## src/rtl/alu_flags_if.sv

```systemverilog
// alu_flags_if: operand/op handshake, result and flag bundle between the register file and the ALU
interface alu_flags_if #(parameter int bits = 8);
  logic [bits-1:0] a, b, out;
  logic [2:0] op;
  logic flags_we, in_valid, in_ready, out_valid, c, z, n, v;
  modport master(output a, b, op, flags_we, in_valid, input in_ready, out, out_valid, c, z, n, v);
  modport slave(input a, b, op, flags_we, in_valid, output in_ready, out, out_valid, c, z, n, v);
endinterface

```

## src/rtl/alu_flags_unit.sv

```systemverilog
// alu_flags_unit: 8-op ALU with registered result and C/Z/N/V flags; ALU_MUL_EN adds an iterative shift-add multiplier on op 111
module alu_flags_unit #(parameter int bits = 8) (
  input logic clk,
  input logic rst_n,
  alu_flags_if.slave bus
);
  localparam int msb = bits - 1;
  logic [bits-1:0] bx, res;
  logic [bits:0] sum;
  logic cin, ovf, accept, mul_op;
  // op[0] selects the inverted B operand, op[1] selects the stored carry as carry-in
  always_comb begin
    bx = bus.op[0] ? ~bus.b : bus.b;
    cin = bus.op[1] ? bus.c : bus.op[0];
    sum = {1'b0, bus.a} + {1'b0, bx} + {{bits{1'b0}}, cin};
    ovf = (bus.a[msb] == bx[msb]) && (sum[msb] != bus.a[msb]);
    res = !bus.op[2] ? sum[bits-1:0] :
          bus.op[1:0] == 2'b00 ? bus.a & bus.b :
          bus.op[1:0] == 2'b01 ? bus.a | bus.b :
          bus.op[1:0] == 2'b10 ? bus.a ^ bus.b : bus.a;
  end
  assign accept = bus.in_valid && bus.in_ready;
`ifdef ALU_MUL_EN
  localparam int cw = $clog2(bits);
  localparam logic [cw-1:0] cnt_top = cw'(bits - 1);
  typedef enum logic {IDLE, MUL} state_t;
  state_t state;
  logic [2*bits-1:0] acc, acc_nx;
  logic [bits-1:0] ma, mb;
  logic [cw-1:0] cnt;
  logic fwe;
  assign mul_op = bus.op == 3'b111;
  assign bus.in_ready = state == IDLE;
  assign acc_nx = acc + (mb[cnt] ? ({{bits{1'b0}}, ma} << cnt) : '0);
`else
  assign mul_op = 1'b0;
  assign bus.in_ready = 1'b1;
`endif
  // result/flag register; multiplier sequencing when enabled
  always_ff @(posedge clk or negedge rst_n)
    if (!rst_n) begin
      bus.out <= '0;
      bus.out_valid <= 1'b0;
      {bus.c, bus.z, bus.n, bus.v} <= 4'b0;
`ifdef ALU_MUL_EN
      state <= IDLE;
      acc <= '0;
      ma <= '0;
      mb <= '0;
      cnt <= '0;
      fwe <= 1'b0;
`endif
    end else begin
      bus.out_valid <= 1'b0;
      if (accept && !mul_op) begin
        bus.out <= res;
        bus.out_valid <= 1'b1;
        if (bus.flags_we) begin
          bus.c <= bus.op[2] ? bus.c : sum[bits];
          bus.z <= res == '0;
          bus.n <= res[msb];
          bus.v <= !bus.op[2] && ovf;
        end
      end
`ifdef ALU_MUL_EN
      if (state == MUL) begin
        acc <= acc_nx;
        cnt <= cnt - 1'b1;
        if (cnt == '0) begin
          state <= IDLE;
          bus.out <= acc_nx[bits-1:0];
          bus.out_valid <= 1'b1;
          if (fwe) begin
            bus.c <= |acc_nx[2*bits-1:bits];
            bus.z <= acc_nx[bits-1:0] == '0;
            bus.n <= acc_nx[msb];
            bus.v <= 1'b0;
          end
        end
      end else if (accept && mul_op) begin
        state <= MUL;
        acc <= '0;
        ma <= bus.a;
        mb <= bus.b;
        cnt <= cnt_top;
        fwe <= bus.flags_we;
      end
`endif
    end
endmodule
```

## src/flat_wrapper.sv

```systemverilog
// flat-port wrapper written by rule: the top's interface ports become plain ports
module alu_flags_unit_flat 
#(parameter int bits = 8)
  (clk, rst_n, bus_a, bus_b, bus_op, bus_flags_we, bus_in_valid, bus_in_ready, bus_out, bus_out_valid, bus_c, bus_z, bus_n, bus_v);
  alu_flags_if #(.bits(bits)) bus_i ();
  input logic clk;
  input logic rst_n;
  input wire logic [$bits(bus_i.a)-1:0] bus_a;
  input wire logic [$bits(bus_i.b)-1:0] bus_b;
  input wire logic [$bits(bus_i.op)-1:0] bus_op;
  input wire logic [$bits(bus_i.flags_we)-1:0] bus_flags_we;
  input wire logic [$bits(bus_i.in_valid)-1:0] bus_in_valid;
  output wire logic [$bits(bus_i.in_ready)-1:0] bus_in_ready;
  output wire logic [$bits(bus_i.out)-1:0] bus_out;
  output wire logic [$bits(bus_i.out_valid)-1:0] bus_out_valid;
  output wire logic [$bits(bus_i.c)-1:0] bus_c;
  output wire logic [$bits(bus_i.z)-1:0] bus_z;
  output wire logic [$bits(bus_i.n)-1:0] bus_n;
  output wire logic [$bits(bus_i.v)-1:0] bus_v;
  assign bus_i.a = bus_a;
  assign bus_i.b = bus_b;
  assign bus_i.op = bus_op;
  assign bus_i.flags_we = bus_flags_we;
  assign bus_i.in_valid = bus_in_valid;
  assign bus_in_ready = bus_i.in_ready;
  assign bus_out = bus_i.out;
  assign bus_out_valid = bus_i.out_valid;
  assign bus_c = bus_i.c;
  assign bus_z = bus_i.z;
  assign bus_n = bus_i.n;
  assign bus_v = bus_i.v;
  alu_flags_unit #(.bits(bits)) u_core (.clk(clk), .rst_n(rst_n), .bus(bus_i));
endmodule
```

## config.mk

```make
export PLATFORM = ihp-sg13g2
export DESIGN_NAME = alu_flags_unit_flat
export DESIGN_NICKNAME = d
export VERILOG_FILES = /design/src/rtl/alu_flags_if.sv /design/src/rtl/alu_flags_unit.sv /design/src/flat_wrapper.sv
export SDC_FILE = /design/constraint.sdc
export NUM_CORES = 1
export LEC_CHECK = 0
export ABC_CLOCK_PERIOD_IN_PS = 1800
export BUFFER_PORTS_ARGS = -buffer_cell sg13g2_buf_1
export CAP_MARGIN = 20
export CORE_MARGIN = 24
export CORE_UTILIZATION = 50
export CTS_CLUSTER_DIAMETER = 40
export DETAILED_ROUTE_END_ITERATION = 7
export GPL_TIMING_DRIVEN = 0
export PLACE_DENSITY = 0.73
export SLEW_MARGIN = 40
export SYNTH_ARGS = -nofsm -noshare
export SYNTH_HDL_FRONTEND = slang
export SYNTH_SLANG_ARGS = --single-unit
```

## constraint.sdc

```tcl
create_clock -name clk -period 1.8 [get_ports clk]
set_input_delay 0.09 -clock clk [delete_from_list [all_inputs] [get_ports clk]]
set_output_delay 0.09 -clock clk [all_outputs]
set_load 0.005 [all_outputs]
```

==> results of run 1 <==
==> layer usage <==
metal,part of all wire [%],GRT usage (%),vias up
Metal1,-,-,1423
Metal2,50,19.1,1238
Metal3,44,11.5,128
Metal4,6.9,0.103,0
Metal5,0,0,-
==> cells in the final DEF (no fill, tap or decap), drive strengths merged <==
master,instances
a21o,9
nand2b,16
nor2b,10
nand3,13
a21oi,33
nor4,9
or3,8
inv,16
a22oi,7
buf,125
xnor2,7
xor2,1
or4,5
or2,2
o21ai,43
a221oi,10
dfrbpq,13
and2,5
nor3,15
nand2,36
nand3b,2
tiehi,1
nand4,8
nor2,34
and3,4
mux2,7
==> cells in the mapped netlist, types with 4 or more instances <==
master / n / area share (%)
a21oi_1: 32 / 7.7
nor2_1: 33 / 6.3
inv_1: 13 / 1.9
o21ai_1: 43 / 10
nor2b_1: 9 / 2.2
a22oi_1: 7 / 2.0
or4_1: 5 / 1.9
dfrbpq_1: 13 / 17
nand2b_1: 16 / 3.8
nand4_1: 8 / 2.3
and3_1: 4 / 1.3
nor4_1: 9 / 2.6
and2_1: 5 / 1.2
nor3_1: 15 / 3.6
or3_1: 8 / 2.7
a21o_1: 9 / 3.0
a221oi_1: 10 / 3.8
buf_1: 17 / 3.3
nand2_1: 36 / 6.9
buf_4: 5 / 1.9
xnor2_1: 7 / 2.7
nand3_1: 13 / 3.1
mux2_1: 7 / 3.4
==> cell families after synthesis <==
family | count (synthesis)
other | 1
AOI/OAI and AO/OA | 102
buffers and inverters | 42
and+or+nand+nor | 167
muxes | 7
DFF | 13
xor gates and xnor gates | 8
==> metrics by stage <==
step / std cells / TNS [ns]
global route: 439 / -1.92
global placement: 369 / -0.669
detailed placement: 395 / -2.30
CTS: 440 / -1.16
floorplan: 340 / -0.0179
finish: 439 / -0.718
==> worst paths after layout <==
check	end	depth (start not counted)	from
max	u_core.bus.n	10	u_core.bus.c
min	u_core.bus.out_valid	1	bus_in_valid
max reg2reg	u_core.bus.n	10	u_core.bus.c
min reg2reg	u_core.bus.v	2	u_core.bus.v
max in group asynchronous	u_core.bus.n	2	rst_n
min in group asynchronous	u_core.bus.out_valid	2	rst_n
==> final cells by class <==
class                   instances  share of cell area [%]
plain buffers                  26                    5.56
inverters                      15                    1.85
clock inverters                 1                   0.118
clock buffers                   3                   0.946
repair buffers                 96                    15.4
multi-input cells             284                    62.1
tie cells                       1                   0.158
flip-flops and latches         13                    13.9
==> sequential cells by signal, indices dropped and copies added (netlist names) <==
signal / count
u_core.bus.c: 1
u_core.bus.n: 1
u_core.bus.out: 8
u_core.bus.out_valid: 1
u_core.bus.v: 1
u_core.bus.z: 1
==> worst register-to-register path, delay by kind of cell, from the launching register on <==
family             cells  stage delay [ns]
and+or+nand+nor        4             0.74
AOI/OAI and AO/OA      5             0.70
DFF                    1             0.23
muxes                  1             0.20
==> power by group through the flow <==
stage	sequential [W]	clock (W)	combinational, W
detailed placement	0.000458	0	0.000405
CTS	0.000455	0.000119	0.000475
global route	0.000460	0.000127	0.000533
floorplan	0.000460	0	0.000278
finish	0.000455	0.000118	0.000481
global placement	0.000463	0	0.000377
==> timing repair <==
action	in CTS	in global routing
pin swaps	20	16
setup endpoints to repair	7	10
gates resized for setup	11	9
setup buffers	44	10
hold endpoints to repair	0	0
==> flow_metrics.tcl, run 1 <==
set metrics [dict create \
    pwr_density_cell_mw_per_mm2 229 \
    grt_max_degree 9 \
    pwr-share-seq_pct 43.2 \
    rsz0062_at_grt "true" \
    grt.overflow.total 0 \
    status "finished, violations left" \
    metal3_length_mm 4.37 \
    vias_per_cell 6.35 \
    clk_latency_ns 0.17 \
    post-route-util_pct 63.7 \
    clock-root-buffer "buf_4" \
    die_w_um 135 \
    vias 2789 \
    finalClockSkew_ns 0.00123 \
    reg2reg_slack_ns -0.20 \
    io_pins 37 \
    power_switching_w 0.000341 \
    intPower_w 0.000713 \
    start_kind "register" \
    cp-end-kind "register" \
    dp_slack_ns -0.461 \
    leakage_nw 186 \
    crit_arrival_ns 2.03 \
    cp.required_ns 1.84 \
    layout_min_cycle_time_ns 2.00 \
    ys_ff_latch 13 \
    routedWlPerCell_um 22.9 \
    drtAntennaViolNets 0 \
    pwr-share-clk_pct 11.2 \
    multi_input_area_mm2 0.00286 \
    drive_gt1_share_pct 8.43 \
    postCtsHoldBufs 0 \
    combPwrFrac_pct 45.6 \
    syn2layout_area_growth_pct 21.8 \
    hold_violations 0 \
    ys_seq_area_share_pct 16.9 \
    fill_cells 402 \
    first_global_vias 2687 \
    synth.area.mux_share_pct 3.36 \
    final-seq-area_um2 639 \
    fin_area_mm2 0.00460 \
    synth_warnings 1 \
    route.metal4.wl_um 688 \
    slew_headroom_pct 86.7 \
    yosys.cell_types.count 33 \
    tritoncts "done" \
    die_area_mm2 0.0182 \
    cpLargestDelayFamily "simple AND/OR/NAND/NOR gates" \
    drc 0 \
    path_cells "a21o_1 -> a21o_1 -> and3_2 -> or4_1 -> a221oi_1 -> a22oi_1 -> nor2_2 -> mux2_1 -> or4_1 -> o21ai_1" \
    swShare_pct 32.4 \
    dpl.hpwl_mm 7.61 \
    antenna_found_initial 0 \
    power_w 0.00105 \
    hold_path.class "input port to register" \
    gp_congestion 0.481 \
    synth_compound_area_share_pct 27.3 \
    cts_sinks 13 \
    placementRows 22 \
    die_h_um 135 \
    yosys.area_share.simple_pct 39.8 \
    slowest_stage "or4_1" \
    portBuffers 29 \
    place_area_mm2 0.00419 \
    numCtsBuffers 3 \
    maxCapViolCount 0 \
    nets 463 \
    violations "negative setup slack" \
    htree_num_levels 1 \
    syn_area_mm2 0.00378 \
    synth_area_per_cell_um2 11.1 \
    worst_pin_slew_ns 0.334 \
    antennaDiodeCount 0 \
    start_util_pct 52.3 \
    setup_viol 6 \
    ir_drop_v 0.00236 \
    drtPass1Iterations 4 \
    path_class "register to register" \
    slew_violations 0 \
    syn_inst 340 \
    synthFlopType "dfrbpq_1" \
    grt_pass1_wl_mm 16.2 \
    synth_comb_area_leader "simple AND/OR/NAND/NOR gates" \
    fin_crit_sh_pct 111 \
    path_clk_slew_ns 0.05 \
    drt-total-wl_mm 10.0 \
    n_tap_cell 0 \
    ctsLongestPathBuffers 2 \
    drt_iter0_markers 258 \
    critPathMaxStageDelay_ns 0.26 \
    crit_buf_inv 0 \
    syn_nets 363 \
    metal2Wirelength_mm 4.98 \
    core_area_mm2 0.00722 \
    hold_ws_ns 0.126 \
    final.setup.worst_slack_ns -0.197 \
    grt_usage_pct 7.46 \
    fmax_mhz 501 \
    worstPathMaxFanout 6 \
    drv_fanout 0 \
    synth-xor-area-share_pct 3.07 \
]
Power figures use the tool's default switching activity.
==> run 2, diff against run 1 <==
--- a/config.mk
+++ b/config.mk
@@ -9,11 +9,11 @@
 export BUFFER_PORTS_ARGS = -buffer_cell sg13g2_buf_1
 export CAP_MARGIN = 20
 export CORE_MARGIN = 24
-export CORE_UTILIZATION = 50
+export CORE_UTILIZATION = 45
 export CTS_CLUSTER_DIAMETER = 40
 export DETAILED_ROUTE_END_ITERATION = 7
 export GPL_TIMING_DRIVEN = 0
-export PLACE_DENSITY = 0.73
+export PLACE_DENSITY = 0.67
 export SLEW_MARGIN = 40
 export SYNTH_ARGS = -nofsm -noshare
 export SYNTH_HDL_FRONTEND = slang
==> run 2 against run 1 <==
Against the previous run:
- the run still ends with negative setup slack unresolved
- clock skew is 0.0012 ns lower
- global-route usage fell by 0.53 points
- sequential share of layout area shrank 0.098 points
- sequential power is essentially flat
==> flow_metrics.tcl, run 2 (synthesized netlist as in run 1, its figures left out) <==
set metrics [dict create \
    rsz0062_at_grt "true" \
    status "finished, violations left" \
    cp-end-kind "register" \
    fill_cells 486 \
    core_area_mm2 0.00793 \
    gp_congestion 0.502 \
    drtPass1Iterations 5 \
    power_switching_w 0.000344 \
    grt_usage_pct 6.93 \
    hold_violations 0 \
    fin_crit_sh_pct 112 \
    pwr-share-seq_pct 42.9 \
    drc 0 \
    r2r.worst_path.cells 11 \
    combPwrFrac_pct 45.9 \
    routedWlPerCell_um 23.0 \
    first_global_vias 2628 \
    worst_pin_slew_ns 0.301 \
    cp.required_ns 1.85 \
    drt_iter0_markers 289 \
    slew_headroom_pct 88.0 \
    hold_depth 1 \
    grt.overflow.total 0 \
    path_clk_slew_ns 0.04 \
    dp_slack_ns -0.456 \
    grt_pass1_wl_mm 16.1 \
    hold_path.class "input port to register" \
    post-route-util_pct 58.4 \
    dpl.hpwl_mm 7.60 \
    place_area_mm2 0.00419 \
    clk_latency_ns 0.17 \
    largest_reg_flops 8 \
    syn2layout_area_growth_pct 22.7 \
    metal3_length_mm 4.20 \
    antenna_found_initial 0 \
    path_class "register to register" \
    fin_area_mm2 0.00463 \
    finalClockSkew_ns 0.0000790 \
    start_kind "register" \
    fmax_mhz 498 \
    n_tap_cell 0 \
    multi_input_area_mm2 0.00286 \
    nets 463 \
    placementRows 23 \
    dp.cells 395 \
    violations "negative setup slack" \
    ctsLongestPathBuffers 2 \
    worstPathMaxFanout 5 \
    vias_per_cell 6.34 \
    crit_arrival_ns 2.05 \
    swShare_pct 32.4 \
    start_util_pct 47.6 \
    grt_max_degree 9 \
    leakage_nw 221 \
    clock-root-buffer "buf_4" \
    largest_register "u_core.bus.out" \
    setup_viol 7 \
    antennaDiodeCount 0 \
    drive_gt1_share_pct 10.0 \
    tritoncts "done" \
    ir_drop_v 0.00345 \
    drtAntennaViolNets 0 \
    pwr_density_cell_mw_per_mm2 230 \
    vias 2783 \
    portBuffers 29 \
    final_common_cell "buf_1" \
    pwr-share-clk_pct 11.2 \
    intPower_w 0.000720 \
    most-common-layout-cells "102 x buf_1, 43 x o21ai_1, 35 x nand2_1" \
    cts_sinks 13 \
    die_area_mm2 0.0195 \
    routed.top_layer "Metal5" \
    hold_ws_ns 0.115 \
    postCtsHoldBufs 0 \
    io_pins 37 \
    numCtsBuffers 3 \
    final-seq-area_um2 639 \
    final_cells 439 \
    layout_min_cycle_time_ns 2.01 \
    slew_violations 0 \
    drv_fanout 0 \
    final.setup.worst_slack_ns -0.208 \
    htree_num_levels 1 \
    maxCapViolCount 0 \
    metal2Wirelength_mm 5.04 \
    die_h_um 140 \
    route.metal4.wl_um 853 \
    die_w_um 140 \
    drt-total-wl_mm 10.1 \
]
==> run 2: path summary, 6_finish.rpt <==
| check | slack (ns) | to | start |
|---|---|---|---|
| worst max-delay path | -0.21 | u_core.bus.n | u_core.bus.c |
| worst min-delay path | 0.12 | u_core.bus.out_valid | bus_in_valid |
| worst max register to register | -0.21 | u_core.bus.n | u_core.bus.c |
| worst min register to register | 0.28 | u_core.bus.v | u_core.bus.v |
| max in group asynchronous | 1.42 | u_core.bus.n | rst_n |
| min in group asynchronous | 0.29 | u_core.bus.out[5] | rst_n |
==> run 2: through the flow <==
step,power (W),TNS [ns]
global route,0.00113,-1.94
global placement,0.000843,-0.687
CTS,0.00105,-0.885
detailed placement,0.000865,-2.27
finish,0.00106,-1.10
floorplan,0.000738,-0.0179
==> run 2: repair_timing <==
action,in CTS,in global routing
pin swaps,28,17
resized for setup,16,14
endpoints found under the setup margin,7,10
setup buffers,44,10
==> run 2: worst max-delay path, cell delays in order, from the launching register on <==
cell	delay, ns
dfrbpq_2	0.23
nand2b_2	0.13
buf_2	0.10
a21oi_2	0.08
a221oi_1	0.11
or4_1	0.27
a221oi_1	0.16
a22oi_1	0.14
nor2_2	0.15
mux2_1	0.20
or4_1	0.24
o21ai_1	0.08
==> run 2: layout make-up <==
type                       count  area share, %
multi-input combinational    284           61.8
timing repair buffer          96           15.7
clock buffer                   3          0.940
inverter                      15           1.88
tie                            1          0.157
clock inverter                 1          0.117
buffer                        26           5.64
sequential                    13           13.8
==> run 2: metal layers <==
metal,global-route usage (%),vias up
Metal5,0,-
Metal4,0.355,2
Metal3,9.96,153
Metal2,18.5,1204
Metal1,-,1424
==> run 2: power by group through the flow <==
stage | Clock (W) | Sequential, W | Combinational [W]
5_1_grt | 0.000133 | 0.000460 | 0.000542
2_1_floorplan | 0 | 0.000460 | 0.000278
4_1_cts | 0.000123 | 0.000455 | 0.000474
3_3_place_gp | 0 | 0.000464 | 0.000379
3_5_place_dp | 0 | 0.000459 | 0.000406
6_report | 0.000119 | 0.000457 | 0.000488
==> run 3, diff against run 2 <==
--- a/config.mk
+++ b/config.mk
@@ -9,11 +9,10 @@
 export BUFFER_PORTS_ARGS = -buffer_cell sg13g2_buf_1
 export CAP_MARGIN = 20
 export CORE_MARGIN = 24
-export CORE_UTILIZATION = 45
+export CORE_UTILIZATION = 35
 export CTS_CLUSTER_DIAMETER = 40
 export DETAILED_ROUTE_END_ITERATION = 7
 export GPL_TIMING_DRIVEN = 0
-export PLACE_DENSITY = 0.67
 export SLEW_MARGIN = 40
 export SYNTH_ARGS = -nofsm -noshare
 export SYNTH_HDL_FRONTEND = slang
==> constraint.sdc (replaced) <==
create_clock -name clk -period 1.8 [get_ports clk]
set_input_delay 0.09 -clock clk [delete_from_list [all_inputs] [get_ports clk]]
set_output_delay 0.09 -clock clk [all_outputs]
set_load 0.02 [all_outputs]
==> run 3 against run 2 <==
Against the previous run:
- register-to-register slack about the same
- combinational power down 2%
- final cell count down 4.3%
- global-route usage down 1.3 points
- via count down 3.5%
- hold slack worse by 0.026 ns
- sequential power about the same
- the flow still finishes with violations (negative setup slack)
- non-clock buffer count down 19
- setup slack better by 0.010 ns
==> flow_metrics.tcl, run 3 (synthesized netlist as in run 1, its figures left out) <==
set metrics [dict create \
    dpl.hpwl_mm 8.03 \
    rsz0062_at_grt "true" \
    placementRows 26 \
    drt_iter0_markers 241 \
    status "finished, violations left" \
    slew_headroom_pct 87.6 \
    cp.required_ns 1.85 \
    htree_num_levels 1 \
    crit_arrival_ns 2.04 \
    ctsLongestPathBuffers 2 \
    n_tap_cell 0 \
    drv_fanout 0 \
    clock-root-buffer "buf_4" \
    io_pins 37 \
    hold_violations 0 \
    syn2layout_area_growth_pct 18.4 \
    clk_latency_ns 0.17 \
    tritoncts "done" \
    leakage_nw 369 \
    fmax_mhz 501 \
    largest_reg_flops 8 \
    vias_per_cell 6.40 \
    violations "negative setup slack" \
    grt.overflow.total 0 \
    path_clk_slew_ns 0.05 \
    portBuffers 29 \
    setup_viol 6 \
    drt-total-wl_mm 10.0 \
    fin_crit_sh_pct 111 \
    drive_gt1_share_pct 9.05 \
    maxCapViolCount 0 \
    routedWlPerCell_um 23.9 \
    layout_min_cycle_time_ns 2.00 \
    hold_path.class "input port to register" \
    first_global_vias 2537 \
    cp-end-kind "register" \
    nets 444 \
    grt_max_degree 9 \
    final.setup.worst_slack_ns -0.197 \
    cts_sinks 13 \
    numCtsBuffers 3 \
    vias 2686 \
    final_common_cell "buf_1" \
    die_w_um 152 \
    core_area_mm2 0.0102 \
    antennaDiodeCount 0 \
    place_area_mm2 0.00419 \
    path_class "register to register" \
    drtPass1Iterations 4 \
    antenna_found_initial 0 \
    drc 0 \
    pwr_density_cell_mw_per_mm2 236 \
    worstPathMaxFanout 5 \
    gp_congestion 0.518 \
    die_h_um 152 \
    slew_violations 0 \
    most-common-layout-cells "86 x buf_1, 43 x o21ai_1, 36 x nand2_1" \
    ir_drop_v 0.00597 \
    die_area_mm2 0.0231 \
    worst_pin_slew_ns 0.310 \
    finalClockSkew_ns 0.00266 \
    start_kind "register" \
    grt_pass1_wl_mm 15.7 \
    grt_usage_pct 5.60 \
    drtAntennaViolNets 0 \
    largest_register "u_core.bus.out" \
    post-route-util_pct 43.9 \
    start_util_pct 37.1 \
    fin_area_mm2 0.00447 \
]
[run 3: area by class of cell]
class,count,area [µm²]
timing repair buffer,77,573
fill,684,5720
clock inverter,1,5.44
clock buffer,3,43.5
buffer,26,256
inverter,15,85.3
multi-input combinational,284,2860
sequential,13,639
tie,1,7.26
[run 3: what timing repair did]
action | in CTS | in global routing
pin swaps | 18 | 15
gates resized for setup | 13 | 8
hold buffers | 0 | 0
setup buffers | 20 | 3
endpoints found under the setup margin | 8 | 9
cloned | 0 | 0
[run 3: through the flow]
stage | std cells | total power [W] | hold WS (ns) | setup WS (ns) | setup TNS (ns)
6_report | 420 | 0.00106 | 0.0893 | -0.197 | -0.754
5_1_grt | 420 | 0.00112 | 0.0906 | -0.356 | -1.90
4_1_cts | 419 | 0.00106 | 0.0826 | -0.260 | -1.10
3_5_place_dp | 395 | 0.000893 | 0.270 | -0.535 | -2.89
3_3_place_gp | 369 | 0.000865 | 0.268 | -0.301 | -0.808
2_1_floorplan | 340 | 0.000762 | 0.122 | -0.0473 | -0.0750
[run 3: worst paths after layout]
check,from,to,slack [ns],depth (start not counted)
min in group asynchronous,rst_n,u_core.bus.out[3],0.29,2
worst max-delay path,u_core.bus.c,u_core.bus.n,-0.20,12
worst min-delay path,bus_in_valid,u_core.bus.out_valid,0.09,1
worst min register to register,u_core.bus.z,u_core.bus.z,0.29,2
max in group asynchronous,rst_n,u_core.bus.out[2],1.40,2
worst max register to register,u_core.bus.c,u_core.bus.n,-0.20,12
[run 3: worst max-delay path, stage by stage (launching register included)]
cell and delay, ns:
dfrbpq_2 0.21, nand2b_2 0.13, buf_2 0.09, a21oi_2 0.08, a221oi_1 0.12, or4_1 0.27
buf_2 0.12, o21ai_1 0.04, a22oi_1 0.15, nor2_2 0.14, mux2_1 0.20, or4_1 0.23
o21ai_1 0.09
[run 3: power by group]
| group | internal (W) | total [W] | switching, W |
|---|---|---|---|
| clock network | 0.0000631 | 0.000123 | 0.0000594 |
| logic | 0.000195 | 0.000479 | 0.000283 |
| registers | 0.000439 | 0.000455 | 0.0000155 |
| total | 0.000698 | 0.00106 | 0.000358 |
[run 3: per-layer routing]
layer	global-route usage (%)	wire (µm)	part of all wire, %
Metal5	0	0	0
Metal4	0.116	706	7.0
Metal3	8.34	4340	43
Metal2	14.7	4970	50
